===== src/rtl/adc_event_packer_pkg.sv =====
// adc_event_packer_pkg
//   Shared definitions for the ADC event packer: FIFO word tags, packer
//   state encoding and per-event overhead for both build variants.
//   Build option: `ADC_EVENT_PACKER_TIMESTAMP_EN selects OH_TS over OH_BASE.
package adc_event_packer_pkg;

  localparam logic [1:0] TAG_SAMP = 2'b00;
  localparam logic [1:0] TAG_HDR  = 2'b01;
  localparam logic [1:0] TAG_TS   = 2'b10;
  localparam logic [1:0] TAG_TRL  = 2'b11;

  typedef enum logic [2:0] {
    ST_IDLE,
    ST_HDR,
    ST_TS_HI,
    ST_TS_LO,
    ST_SAMP,
    ST_TRL
  } state_e;

  // Non-sample words per event: header + trailer (+ two timestamp halves).
  localparam int unsigned OH_BASE = 2;
  localparam int unsigned OH_TS   = 4;

endpackage


===== src/rtl/adc_event_packer_satcnt.sv =====
// adc_event_packer_satcnt
//   Up-counter that sticks at all-ones instead of wrapping.
//   Ports:
//     clk_i  - clock
//     rst_ni - async active-low reset (counter -> 0)
//     inc_i  - increment request
//     cnt_o  - registered count
module adc_event_packer_satcnt #(
  parameter int unsigned W = 16
) (
  input  logic         clk_i,
  input  logic         rst_ni,
  input  logic         inc_i,
  output logic [W-1:0] cnt_o
);

  logic [W-1:0] cnt_q;

  always_ff @(posedge clk_i or negedge rst_ni) begin
    if (!rst_ni) begin
      cnt_q <= '0;
    end else if (inc_i && (cnt_q != '1)) begin
      cnt_q <= cnt_q + W'(1);
    end
  end

  assign cnt_o = cnt_q;

endmodule


===== src/rtl/adc_event_packer.sv =====
// adc_event_packer
//   Frames a triggered burst of ADC samples as header / [timestamp] /
//   samples / trailer tagged 18-bit words and writes them into the
//   downstream sample FIFO. A trigger is only accepted when the FIFO has
//   room for the whole event, so only complete events are stored.
//   Build option: `ADC_EVENT_PACKER_TIMESTAMP_EN adds a free-running 32-bit
//   cycle counter captured on accept and two timestamp words after the header.
//   Ports:
//     CLK, RESET_N      clock, async active-low reset
//     ENABLE            accept triggers when high
//     EVT_LEN           samples per event, latched on accept (0 allowed)
//     ADC_DATA/VALID    sample stream
//     TRIG              trigger level, sampled every cycle
//     FIFO_WRCNT/FULL   FIFO occupancy and full flag
//     FIFO_DATA/WE      FIFO write port ([17:16] tag, [15:0] payload)
//     BUSY              event in progress
//     EVT_CNT           accepted events (wraps)
//     DROP_CNT          rejected triggers (saturates)
//     OVF_ERR/OVF_CLR   sticky suppressed-write flag and its clear
module adc_event_packer
  import adc_event_packer_pkg::*;
#(
  parameter int unsigned DATA_W       = 16,
  parameter int unsigned FIFO_DEPTH   = 16384,
  parameter int unsigned CNT_W        = 15,
  parameter int unsigned LEN_W        = 14,
  parameter int unsigned SPACE_MARGIN = 4
) (
  input  logic              CLK,
  input  logic              RESET_N,
  input  logic              ENABLE,
  input  logic [LEN_W-1:0]  EVT_LEN,
  input  logic [DATA_W-1:0] ADC_DATA,
  input  logic              ADC_VALID,
  input  logic              TRIG,
  input  logic [CNT_W-1:0]  FIFO_WRCNT,
  input  logic              FIFO_FULL,
  output logic [DATA_W+1:0] FIFO_DATA,
  output logic              FIFO_WE,
  output logic              BUSY,
  output logic [15:0]       EVT_CNT,
  output logic [15:0]       DROP_CNT,
  output logic              OVF_ERR,
  input  logic              OVF_CLR
);

`ifdef ADC_EVENT_PACKER_TIMESTAMP_EN
  localparam int unsigned OH = OH_TS;
`else
  localparam int unsigned OH = OH_BASE;
`endif

  state_e            state_q, state_d;
  logic [LEN_W-1:0]  len_q;
  logic [LEN_W-1:0]  samp_cnt_q, samp_cnt_d;
  logic [15:0]       evt_cnt_q;
  logic              ovf_in_evt_q, ovf_err_q, busy_q, we_q;
  logic [DATA_W+1:0] data_q;

  logic              accept, reject, wr_req, wr_ovf;
  logic [DATA_W+1:0] wr_word;
  logic [CNT_W:0]    free_w, need_w;
  logic              space_ok;

`ifdef ADC_EVENT_PACKER_TIMESTAMP_EN
  logic [31:0] ts_cnt_q, ts_cap_q;
`endif

  // Unsigned compare one bit wider than WRCNT so a full FIFO (WRCNT = DEPTH) is exact.
  assign free_w   = (CNT_W+1)'(FIFO_DEPTH) - {1'b0, FIFO_WRCNT};
  assign need_w   = (CNT_W+1)'(EVT_LEN) + (CNT_W+1)'(OH + SPACE_MARGIN);
  assign space_ok = (free_w >= need_w);

  always_comb begin
    state_d    = state_q;
    samp_cnt_d = samp_cnt_q;
    accept     = 1'b0;
    reject     = 1'b0;
    wr_req     = 1'b0;
    wr_word    = '0;
    case (state_q)
      ST_IDLE: begin
        if (ENABLE && TRIG) begin
          if (space_ok) begin
            accept     = 1'b1;
            state_d    = ST_HDR;
            samp_cnt_d = '0;
            wr_req     = 1'b1;
            wr_word    = {TAG_HDR, evt_cnt_q + 16'd1};
          end else begin
            reject = 1'b1;
          end
        end
      end
`ifdef ADC_EVENT_PACKER_TIMESTAMP_EN
      ST_HDR: begin
        state_d = ST_TS_HI;
        wr_req  = 1'b1;
        wr_word = {TAG_TS, ts_cap_q[31:16]};
      end
      ST_TS_HI: begin
        state_d = ST_TS_LO;
        wr_req  = 1'b1;
        wr_word = {TAG_TS, ts_cap_q[15:0]};
      end
      ST_TS_LO,
`else
      ST_HDR,
`endif
      // Leaving the last framing word: the sample taken on this edge is the
      // first sample write, keeping header and samples back-to-back.
      ST_SAMP: begin
        if (samp_cnt_q == len_q) begin
          state_d = ST_TRL;
          wr_req  = 1'b1;
          wr_word = {TAG_TRL, 1'b0, ovf_in_evt_q, len_q};
        end else begin
          state_d = ST_SAMP;
          if (ADC_VALID) begin
            samp_cnt_d = samp_cnt_q + LEN_W'(1);
            wr_req     = 1'b1;
            wr_word    = {TAG_SAMP, ADC_DATA};
          end
        end
      end
      ST_TRL: begin
        state_d = ST_IDLE;
      end
      default: begin
        state_d = ST_IDLE;
      end
    endcase
    if ((state_q != ST_IDLE) && ENABLE && TRIG) begin
      reject = 1'b1;
    end
  end

  assign wr_ovf = wr_req && FIFO_FULL;

  always_ff @(posedge CLK or negedge RESET_N) begin
    if (!RESET_N) begin
      state_q      <= ST_IDLE;
      len_q        <= '0;
      samp_cnt_q   <= '0;
      evt_cnt_q    <= '0;
      ovf_in_evt_q <= 1'b0;
      ovf_err_q    <= 1'b0;
      busy_q       <= 1'b0;
      we_q         <= 1'b0;
      data_q       <= '0;
    end else begin
      state_q    <= state_d;
      samp_cnt_q <= samp_cnt_d;
      busy_q     <= (state_d != ST_IDLE);
      we_q       <= wr_req && !FIFO_FULL;
      data_q     <= wr_word;
      if (accept) begin
        len_q     <= EVT_LEN;
        evt_cnt_q <= evt_cnt_q + 16'd1;
      end
      // A suppressed header must still be reported by that event's trailer.
      if (accept) begin
        ovf_in_evt_q <= wr_ovf;
      end else if (wr_ovf) begin
        ovf_in_evt_q <= 1'b1;
      end
      if (wr_ovf) begin
        ovf_err_q <= 1'b1;
      end else if (OVF_CLR) begin
        ovf_err_q <= 1'b0;
      end
    end
  end

`ifdef ADC_EVENT_PACKER_TIMESTAMP_EN
  always_ff @(posedge CLK or negedge RESET_N) begin
    if (!RESET_N) begin
      ts_cnt_q <= '0;
      ts_cap_q <= '0;
    end else begin
      ts_cnt_q <= ts_cnt_q + 32'd1;
      if (accept) begin
        ts_cap_q <= ts_cnt_q;
      end
    end
  end
`endif

  adc_event_packer_satcnt #(
    .W (16)
  ) u_drop_cnt (
    .clk_i  (CLK),
    .rst_ni (RESET_N),
    .inc_i  (reject),
    .cnt_o  (DROP_CNT)
  );

  assign FIFO_DATA = data_q;
  assign FIFO_WE   = we_q;
  assign BUSY      = busy_q;
  assign EVT_CNT   = evt_cnt_q;
  assign OVF_ERR   = ovf_err_q;

endmodule


===== config.mk =====
export PLATFORM = ihp-sg13g2
export DESIGN_NAME = adc_event_packer
export DESIGN_NICKNAME = d
export VERILOG_FILES = /design/src/rtl/adc_event_packer_pkg.sv /design/src/rtl/adc_event_packer_satcnt.sv /design/src/rtl/adc_event_packer.sv
export SDC_FILE = /design/constraint.sdc
export NUM_CORES = 1
export LEC_CHECK = 0
export BUFFER_PORTS_ARGS = -buffer_cell sg13g2_buf_2
export CAP_MARGIN = 20
export CORE_ASPECT_RATIO = 0.75
export CORE_MARGIN = 20
export CORE_UTILIZATION = 51
export DETAILED_ROUTE_END_ITERATION = 10
export PLACE_DENSITY = 0.78
export SLEW_MARGIN = 10
export SYNTH_ARGS = -nofsm -noshare
export SYNTH_HDL_FRONTEND = slang
export SYNTH_SLANG_ARGS = --single-unit

===== constraint.sdc =====
create_clock -name CLK -period 2.2 [get_ports CLK]
set_clock_uncertainty 0.1 [all_clocks]
set_input_delay 0.44 -clock CLK [delete_from_list [all_inputs] [get_ports CLK]]
set_output_delay 0.44 -clock CLK [all_outputs]
set_load 0.02 [all_outputs]

# [After elaboration in Yosys (flattened, before gate mapping)]
# Index checks and enable logic that the tools add are counted.
[word_totals] reg_bits=85 out_inout_bits=53 elab_cells=67 inputBits=52
[op_classes] n_lt_le_gt_ge=1 n_reduce_logical=15 n_mux=28 add_sub_neg=5 eq_ne=8
[ops] operator="2-to-1 mux 14 bit" count=4
[ops] operator="one-hot mux 18 bit (2 select lines)" count=1
[ops] operator="2-to-1 mux 17 bit" count=2
[ops] operator="adder 16 x 1 -> 16 bit (second input constant)" count=2
[ops] operator="one-hot mux 14 bit (2 select lines)" count=1
[ops] operator="2-to-1 mux 18 bit" count=1
[ops] operator="greater-or-equal comparator 16 x 15 -> 1 bit" count=1
[ops] operator="2-to-1 mux 16 bit" count=1
[ops] operator="!= test 16 bit (second input constant)" count=1
[ops] operator="subtractor 15 x 15 -> 16 bit (first input constant)" count=1
[ops] operator="adder 14 x 3 -> 15 bit (second input constant)" count=1
[ops] operator="adder 14 x 1 -> 14 bit (second input constant)" count=1
[ops] operator="== test 14 bit" count=1
[ops] operator="2-to-1 mux 1 bit" count=14
[ops] operator="!= test 2 bit (second input constant)" count=4
[ops] operator="logical AND 1 bit" count=6
[ops] operator="2-to-1 mux 3 bit" count=2
[ops] operator="one-hot mux 3 bit (2 select lines)" count=1
[ops] operator="nonzero test 2 bit" count=3
[ops] operator="nonzero test 3 bit" count=2
[ops] operator="AND reduction 5 bit" count=1
[ops] operator="== test 3 x 1 -> 1 bit (second input constant)" count=1
[ops] operator="== test 3 bit (second input constant)" count=1
[ops] operator="logical NOT 3 bit" count=1
[ops] operator="3 further kinds" count=3

# [Longest topological paths before layout]
# Gate-level depths: netlist (run 1).
[logic_depth] depth_word=8 mapped_depth=15 depth_no_buf=10

# [Cells and area by module]
# Synthesis (run 1) repeated with hierarchy kept, for this count alone.
[unflattened] hier_cells=564 hier_area_um2=9200.0
[by_module_without_submodules] module="adc_event_packer" n_inst=1 cells_per_inst=496 area_each_um2=7879.1
[by_module_without_submodules] module="adc_event_packer_satcnt" n_inst=1 cells_per_inst=68 area_each_um2=1320.8

# [Worst setup path after synthesis (run 1)]
# No wires, ideal clock.
[synth_timing] kind="input to register" start="input FIFO_WRCNT[5]" end="register u_drop_cnt.cnt_q[8] (netlist: u_drop_cnt.cnt_o[8])" path_stages=14 setup_time_ns=0.128 slack_ns=-0.046 arrival_time_ns=2.018 path_buffers=4 path_cell_list="buf_2 > nor4_2 > and2_1 > buf_1 > xnor2_1 > a221oi_1 > nand4_1 > a21oi_1 > a21oi_2 > or2_2 > buf_8 > buf_8 > nor4_2 > xnor2_1"
[synth_via] elab_chain_cells=7
[synth_lines] element="start: declaration" line="adc_event_packer.sv:36" source="input logic [CNT_W-1:0] FIFO_WRCNT,"
[synth_lines] element="subtractor 15 x 15 -> 16 bit" line="adc_event_packer.sv:70" source="assign free_w = (CNT_W+1)'(FIFO_DEPTH) - {1'b0, FIFO_WRCNT};"
[synth_lines] element="greater-or-equal comparator 16 x 15 -> 1 bit" line="adc_event_packer.sv:72" source="assign space_ok = (free_w >= need_w);"
[synth_lines] element="2-to-1 mux 1 bit" line="adc_event_packer.sv:84" source="if (space_ok) begin"
[synth_lines] element="2-to-1 mux 1 bit" line="adc_event_packer.sv:83" source="if (ENABLE && TRIG) begin"
[synth_lines] element="2-to-1 mux 1 bit" line="adc_event_packer.sv:81" source="case (state_q)"
[synth_lines] element="2-to-1 mux 1 bit" line="adc_event_packer.sv:133" source="if ((state_q != ST_IDLE) && ENABLE && TRIG) begin"
[synth_lines] element="logical AND 1 bit" line="adc_event_packer_satcnt.sv:22" source="end else if (inc_i && (cnt_q != '1)) begin"
[synth_lines] element="end signal: assignment" line="adc_event_packer_satcnt.sv:23" source="cnt_q <= cnt_q + W'(1);"
[synth_lines] element="end: declaration" line="adc_event_packer_satcnt.sv:17" source="logic [W-1:0] cnt_q;"
# No other way between the ends.
# A chain may end at the register's enable or synchronous reset.

# [Worst setup path in the final report (run 1)]
[layout_timing] start="input FIFO_WRCNT[3]" end="register u_drop_cnt.cnt_q[8] (netlist: u_drop_cnt.cnt_o[8])"
# The elaborated chain is that of the path after synthesis.

==> results of run 1 <==
[cell usage in the layout, fill, tap and decap left out, types with 3 or more instances in the layout]
cell type,synthesis,final
xor2_1,30,30
nand3b_1,8,8
nor4_1,10,6
and2_1,20,18
and3_1,3,3
nand2_1,38,37
nand3_1,30,30
nor3_2,3,10
xnor2_1,57,57
buf_1,20,99
o21ai_1,45,45
a22oi_1,23,23
nand2b_1,13,13
buf_8,5,12
nor2_1,35,30
a21o_1,6,6
dfrbpq_1,83,81
or3_1,5,5
buf_16,1,21
mux2_1,10,10
nor2_2,1,6
inv_1,20,33
nor3_1,12,5
buf_4,9,4
nand4_1,21,21
nor4_2,4,8
a221oi_1,5,5
and4_1,3,3
buf_2,11,114
a21oi_1,15,14
[flip-flops by register name (all words and copies together) (netlist names)]
name / count
FIFO_DATA: 17
EVT_CNT: 16
u_drop_cnt.cnt_o: 16
len_q: 14
samp_cnt_q: 14
state_q: 2
BUSY: 1
FIFO_WE: 1
OVF_ERR: 1
ovf_in_evt_q: 1
[through the flow]
step / util, % / hold WS (ns)
detailed placement: 62.9 / 0.178
global route: 70.1 / 0.150
global placement: 62.9 / 0.174
finish: 70.1 / 0.176
floorplan: - / 0.181
CTS: 67.7 / 0.155
[logic make-up (layout without fill, tap and decap cells)]
group                  after synthesis  count (layout)  share of synthesized area, %
flip-flops                          83              83                          44.5
buffers and inverters               66             283                          7.10
multiplexers                        10              10                          1.99
AO/OA/AOI/OAI                       95              95                          10.5
AND/OR/NAND/NOR                    213             213                          22.1
XOR/XNOR                            87              87                          13.8
[worst min path at each step]
stage | start | end | cells after the start
floorplan | len_q[11] | len_q[11] | 2
global route | FIFO_FULL | FIFO_WE | 2
detailed placement | u_drop_cnt.cnt_o[7] | u_drop_cnt.cnt_o[7] | 1
finish | FIFO_FULL | FIFO_WE | 2
global placement | u_drop_cnt.cnt_o[5] | u_drop_cnt.cnt_o[5] | 1
CTS | FIFO_FULL | FIFO_WE | 2
[critical path, stage by stage]
cell,delay [ns]
buf_2,0.06
nor4_2,0.14
buf_2,0.13
buf_4,0.12
nand2_2,0.11
buf_1,0.10
a22oi_1,0.09
a21oi_1,0.10
or3_1,0.17
a21oi_1,0.10
a21oi_2,0.09
or2_2,0.18
buf_8,0.11
buf_16,0.08
nor4_2,0.12
xnor2_1,0.12
[cell type report]
class / count / area [um^2] / area share (%)
Multi-Input combinational cell: 405 / 4540 / 38.4
Timing Repair Buffer: 233 / 2300 / 19.4
Sequential cell: 83 / 4070 / 34.4
Clock buffer: 17 / 749 / 6.33
Clock inverter: 13 / 70.8 / 0.598
Inverter: 20 / 109 / 0.920
[timing repair]
item	4_1_cts	5_1_grt
gates resized for setup	0	37
setup buffers	0	14
hold buffers	0	0
endpoints found under the hold margin	0	0
endpoints found under the setup margin	0	76
[synth_stat cells, drive strengths merged]
| library cell | number |
|---|---|
| xor2 | 30 |
| and4 | 3 |
| o21ai | 45 |
| a221oi | 5 |
| a21oi | 16 |
| nand4 | 21 |
| or3 | 5 |
| nand3 | 30 |
| and3 | 3 |
| nor2 | 36 |
| xnor2 | 57 |
| or4 | 1 |
| nand2b | 13 |
| a21o | 6 |
| nor2b | 2 |
| nand3b | 8 |
| nor4 | 14 |
| mux2 | 10 |
| nand2 | 39 |
| inv | 20 |
| nor3 | 15 |
| dfrbpq | 83 |
| a22oi | 23 |
| buf | 46 |
| and2 | 20 |
| or2 | 3 |
[where the power goes]
group | internal [mW] | switching, mW
sequential | 2.56 | 0.232
clock | 1.10 | 0.483
combinational | 0.593 | 0.628
total | 4.26 | 1.34
[metal layers]
layer   GRT usage, %  vias to the layer above  part of all wire (%)
Metal5             0                        -                     0
Metal4         0.105                        0                   2.9
Metal3          13.7                      105                    43
Metal2          22.1                     2222                    54
Metal1             -                     2396                     -
==> results.md, run 1 <==
* Reg-to-reg setup timing slack at roughly 0.10 ns
* Layout area overhead at 29.6%
* WP data required at about 2.3 ns
* CP Capture Type: flop
* Worst-Skew Late Latency at 0.29 ns
* Port bufs at ~100
* Cells after Synth at roughly 550
* Routed wl Metal3 at a little under 9000 um
* Num ports at ~110
* Final setup viols at 0
* Max-fanout violation count at 1
* Vias per cell at slightly above 6
* Die W at around 190 um
* RSZ-0062 raised after global routing: true
* Crit path time final at about 2.2 ns
* CTS Root Cell: buf_8
* # Max-Cap Violations at 0
* HP Class: in2reg
* Crit share post-route at 98.7%
* Vias at 4723
* Placed inst area at about 11000 um^2
* Final Hold Viols at 0
* Final instance area at between 10000 and 15000 um^2
* Slack of the critical path at ~0.028 ns
* Power Density at 473 nW/um^2
* ANT cells at 0
* DRC violations left at 0
* VDD IR-drop max at ~0.0042 V
* Cts bufs inserted at 17
* Synth top area cells: dfrbpq_1 (45%), xnor2_1 (9.1%), xor2_1 (4.8%), o21ai_1 (4.5%), nand2_1 (3.0%)
* Drt wl/cell at about 26 um
* Metal4 wire length at just under 600 um
* Vias in the first global route at approximately 4600
* Tot Pwr at ~5.6 mW
* Initial Utilization at between 50% and 60%
* Ys Warns at 1
* Setup TNS at 0 ns
* Drt total wl at approximately 20000 um
* Nets at 812
* Pre-CTS WS at -0.283 ns
* Worst Setup Start Kind: input pin
* Clk slew on worst S/H paths at around 0.030 ns
* Tap cell count at 0
* RR Startpoint: EVT_CNT[3]
* Share of cells above drive strength 1 at 23.9%
* CP startpoint: FIFO_WRCNT[3]
* GRT Total Usage at 8.70%
* Crit path kind: in2reg
* Sequential area share after synthesis at approximately 45%
* CTS tree: done
* Largest net degree at the start of global routing at 17
* Antenna-violating nets left at 0
* Non-Filler Instances at 771
* Synth Register Bits at between 80 and 90
* Chip height at about 160 um
* Critical path arrival at ~2.2 ns
* Total core area at 16900 um^2
* Failing checks: max-fanout violations
* Cell variety after synth at 36
* Fill count at 775
* Status: finished with violations
* Area leader, netlist: dfrbpq_1
* Row count at 29
* Worst-margin pin slew at between 0.2 and 0.3 ns
* Die ar. at between 30000 and 40000 um^2
* Dpl hpwl at 15700 um
* Placed Cells incl. Taps at 727
* Max-slew violation count at 0
* Worst-path fanout max at 8
* Routed length on Metal2 at about 11000 um
* Setup crit end: u_drop_cnt.cnt_o[8]
* Clock H-tree levels at 4
* DRT iter0 DRCs at 277
* Final RePlAce weighted congestion at between 0.5 and 0.6
* First-pass detailed-route iteration total at 4
* Reg2reg path depth at 10
* First-pass GRT wire length at 30600 um
* Post-synthesis average cell area at approximately 16 um^2
* Post-Syn Area at roughly 9100 um^2
* Reg-to-reg endpoint: EVT_CNT[15]
* CTS Buffer Depth at 2
* Antenna violations before repair at 0
* Fmax at approximately 0.46 GHz
* Synth top area share at 44.5%
* Relative slew slack at 89.8%
* Syn_nets at just over 600
* GRT Residual Overflow at 0
* Leakage power figure at between 400 and 500 nW
* TritonCTS sink count at 83
Note: power is estimated with default switching activity, not from simulation.
==> inputs of run 2 (changes only) <==
--- a/config.mk
+++ b/config.mk
@@ -5,13 +5,13 @@
 export SDC_FILE = /design/constraint.sdc
 export NUM_CORES = 1
 export LEC_CHECK = 0
-export BUFFER_PORTS_ARGS = -buffer_cell sg13g2_buf_2
 export CAP_MARGIN = 20
 export CORE_ASPECT_RATIO = 0.75
 export CORE_MARGIN = 20
-export CORE_UTILIZATION = 51
+export CORE_UTILIZATION = 65
 export DETAILED_ROUTE_END_ITERATION = 10
-export PLACE_DENSITY = 0.78
+export DONT_BUFFER_PORTS = 1
+export PLACE_DENSITY = 0.84
 export SLEW_MARGIN = 10
 export SYNTH_ARGS = -nofsm -noshare
 export SYNTH_HDL_FRONTEND = slang
==> constraint.sdc (replaced) <==
create_clock -name CLK -period 2.7 [get_ports CLK]
set_clock_uncertainty 0.1 [all_clocks]
set_input_delay 0.135 -clock CLK [delete_from_list [all_inputs] [get_ports CLK]]
set_output_delay 0.135 -clock CLK [all_outputs]
set_load 0.02 [all_outputs]
==> run 2 against run 1 <==
The run still ends with max-fanout violations unresolved; sequential power decreased by 14%; clock power decreased by 50%; combinational power decreased by 51%; highest routed layer unchanged.
==> results.md, run 2 (synthesized netlist as in run 1, its figures left out) <==
* # Max-Cap Violations at 0 (unchanged)
* Pre-CTS WS at 0.216 ns (+0.499 ns)
* Initial Utilization at 68.1% (+14 points)
* WP data required at 2.82 ns (+0.56 ns)
* Fill count at 533 (-31%)
* Crit path kind: in2reg
* Chip height at 143 um (-8.5%)
* Final RePlAce weighted congestion at 0.562 (-0.16%)
* ANT cells at 0 (unchanged)
* Psw at 0.956 mW (-29%)
* Final setup viols at 0 (unchanged)
* Tot Pwr at 3.78 mW (-32%)
* Total core area at 13400 um^2 (-21%)
* Clk slew on worst S/H paths at 0.04 ns (about the same)
* First-pass detailed-route iteration total at 5 (+1)
* Commonest non-fill, non-tap cell in the layout: dfrbpq_1
* DRC violations left at 0 (unchanged)
* Status: finished with violations
* Metal4 wire length at 865 um (+48%)
* Vias at 4287 (-9.2%)
* Worst-path fanout max at 8 (unchanged)
* Internal Pwr Total at 2.83 mW (-34%)
* Hold buffer count at CTS at 38 (+38)
* Setup TNS at 0 ns (unchanged)
* Tap cell count at 0 (unchanged)
* Drt wl/cell at 31.0 um (+18%)
* Seq pwr share at 63.2% (+13 points)
* First-pass GRT wire length at 28500 um (-6.8%)
* Final Hold Viols at 0 (unchanged)
* CTS tree: done
* Footprint of the multi-input gates at 4420 um^2 (-2.8%)
* CP Capture Type: flop
* Routed length on Metal2 at 9920 um (-10%)
* Fmax at around 0.4 GHz
* Power Density at 380 nW/um^2 (-20%)
* Setup bufs post-CTS at 0 (unchanged)
* Max-fanout violation count at 1 (unchanged)
* Failing checks: max-fanout violations
* DRT iter0 DRCs at 352 (+27%)
* Antenna-violating nets left at 0 (unchanged)
* # resized after CTS at 0 (unchanged)
* Reg area at 4070 um^2 (about the same)
* Switching Fraction at 25.3% (+1.3 points)
* TritonCTS sink count at 83 (unchanged)
* Clock power share at 21.0% (-7.4 points)
* VDD IR-drop max at 0.00676 V (+61%)
* Worst Setup Start Kind: input pin
* Row count at 26 (-10%)
* Max reg flops at 17 (unchanged)
* Cts bufs inserted at 17 (unchanged)
* Nets at 657 (-19%)
* Largest net degree at the start of global routing at 84 (+67)
* Clock H-tree levels at 4 (unchanged)
* GRT Total Usage at 10.0% (+1.3 points)
* RSZ-0062 raised after global routing: false
* Crit share post-route at between 90 and 100%
* Worst-margin pin slew at 0.395 ns (+0.139 ns)
* Share of cells above drive strength 1 at 4.87% (-19 points)
* Vias in the first global route at 4053 (-12%)
* CTS Root Cell: buf_4
* Crit path time final at between 2 and 3 ns
* Max-slew violation count at 0 (unchanged)
* Slack of the critical path at 0.170 ns (+0.143 ns)
* GRT Residual Overflow at 0 (unchanged)
* CTS Buffer Depth at 2 (unchanged)
* Relative slew slack at 84.2% (-5.6 points)
* Worst-Skew Late Latency at 0.34 ns (+0.05 ns)
* Drt total wl at 19100 um (-5.8%)
* Layout area overhead at 9.18%
* Die W at 177 um (-9.1%)
* Vias per cell at 6.96 (+14%)
* Num ports at 105 (unchanged)
* Die ar. at 25200 um^2 (-17%)
* Most frequent cells in the layout: dfrbpq_1 (83), xnor2_1 (57), o21ai_1 (45)
* HP Class: in2reg
* Critical path arrival at 2.65 ns (+0.42 ns)
* Leakage power figure at 286 nW (-30%)
* Routed wl Metal3 at 8300 um (-4.1%)
* Port bufs at 0 (-100%)
* Antenna violations before repair at 0 (unchanged)
* Combinational power share at 15.7% (-6.1 points)
* Dpl hpwl at 13500 um (-14%)
[run 2: cell types whose count changed in the layout (fill, tap and decap cells not counted), sizes merged]
cell / previous run / this run
buf: 250 / 57
dlygate4sd3: 0 / 38
[run 2: metal layers]
metal	global-route usage, %	vias to the layer above	part of all wire [%]
Metal5	0	-	0
Metal4	0	0	4.5
Metal3	15.1	169	43
Metal2	26.7	2028	52
Metal1	-	2090	-
[run 2: through the flow]
| stage | hold WS [ns] | instances | cell area (um^2) | utilization (%) |
|---|---|---|---|---|
| floorplan | 0.0877 | 554 | 9130 | - |
| global placement | 0.0962 | 534 | 8780 | 65.6 |
| detailed placement | 0.0976 | 534 | 8780 | 65.6 |
| CTS | 0.0105 | 602 | 9870 | 73.6 |
| global route | 0.00707 | 616 | 9970 | 74.4 |
| finish | 0.0183 | 616 | 9970 | 74.4 |
[run 2: final timing paths]
path,startpoint,end,slack [ns],depth (start not counted)
max in group asynchronous,RESET_N,FIFO_DATA[7],1.52,4
max,EVT_LEN[4],FIFO_WE,0.17,13
min,ADC_VALID,samp_cnt_q[1],0.02,5
min in group asynchronous,RESET_N,len_q[11],0.51,2
min reg2reg,len_q[4],len_q[4],0.22,2
max reg2reg,EVT_CNT[0],FIFO_DATA[15],0.35,10
[run 2: area by class of cell]
| type | count | area share, % |
|---|---|---|
| clock buffers | 17 | 3.93 |
| clock inverters | 13 | 0.710 |
| inverters | 20 | 1.09 |
| multi-input cells | 405 | 44.3 |
| flip-flops and latches | 83 | 40.8 |
| repair buffers | 78 | 9.17 |
[run 2: critical path, cell delays in order]
cell and delay (ns):
dlygate4sd3_1 0.35, inv_1 0.13, or3_1 0.26, xnor2_1 0.13, a221oi_1 0.15, nand4_1 0.17, a21oi_1 0.16, a21oi_2 0.09
o21ai_1 0.15, buf_1 0.18, buf_1 0.20, a21oi_1 0.10, dlygate4sd3_1 0.42
[run 2: power groups by stage]
stage / sequential [mW] / combinational [mW] / clock, mW
3_5_place_dp: 2.41 / 0.517 / 0
2_1_floorplan: 2.31 / 0.510 / 0
5_1_grt: 2.43 / 0.649 / 0.837
4_1_cts: 2.40 / 0.574 / 0.792
3_3_place_gp: 2.40 / 0.486 / 0
6_report: 2.39 / 0.594 / 0.796
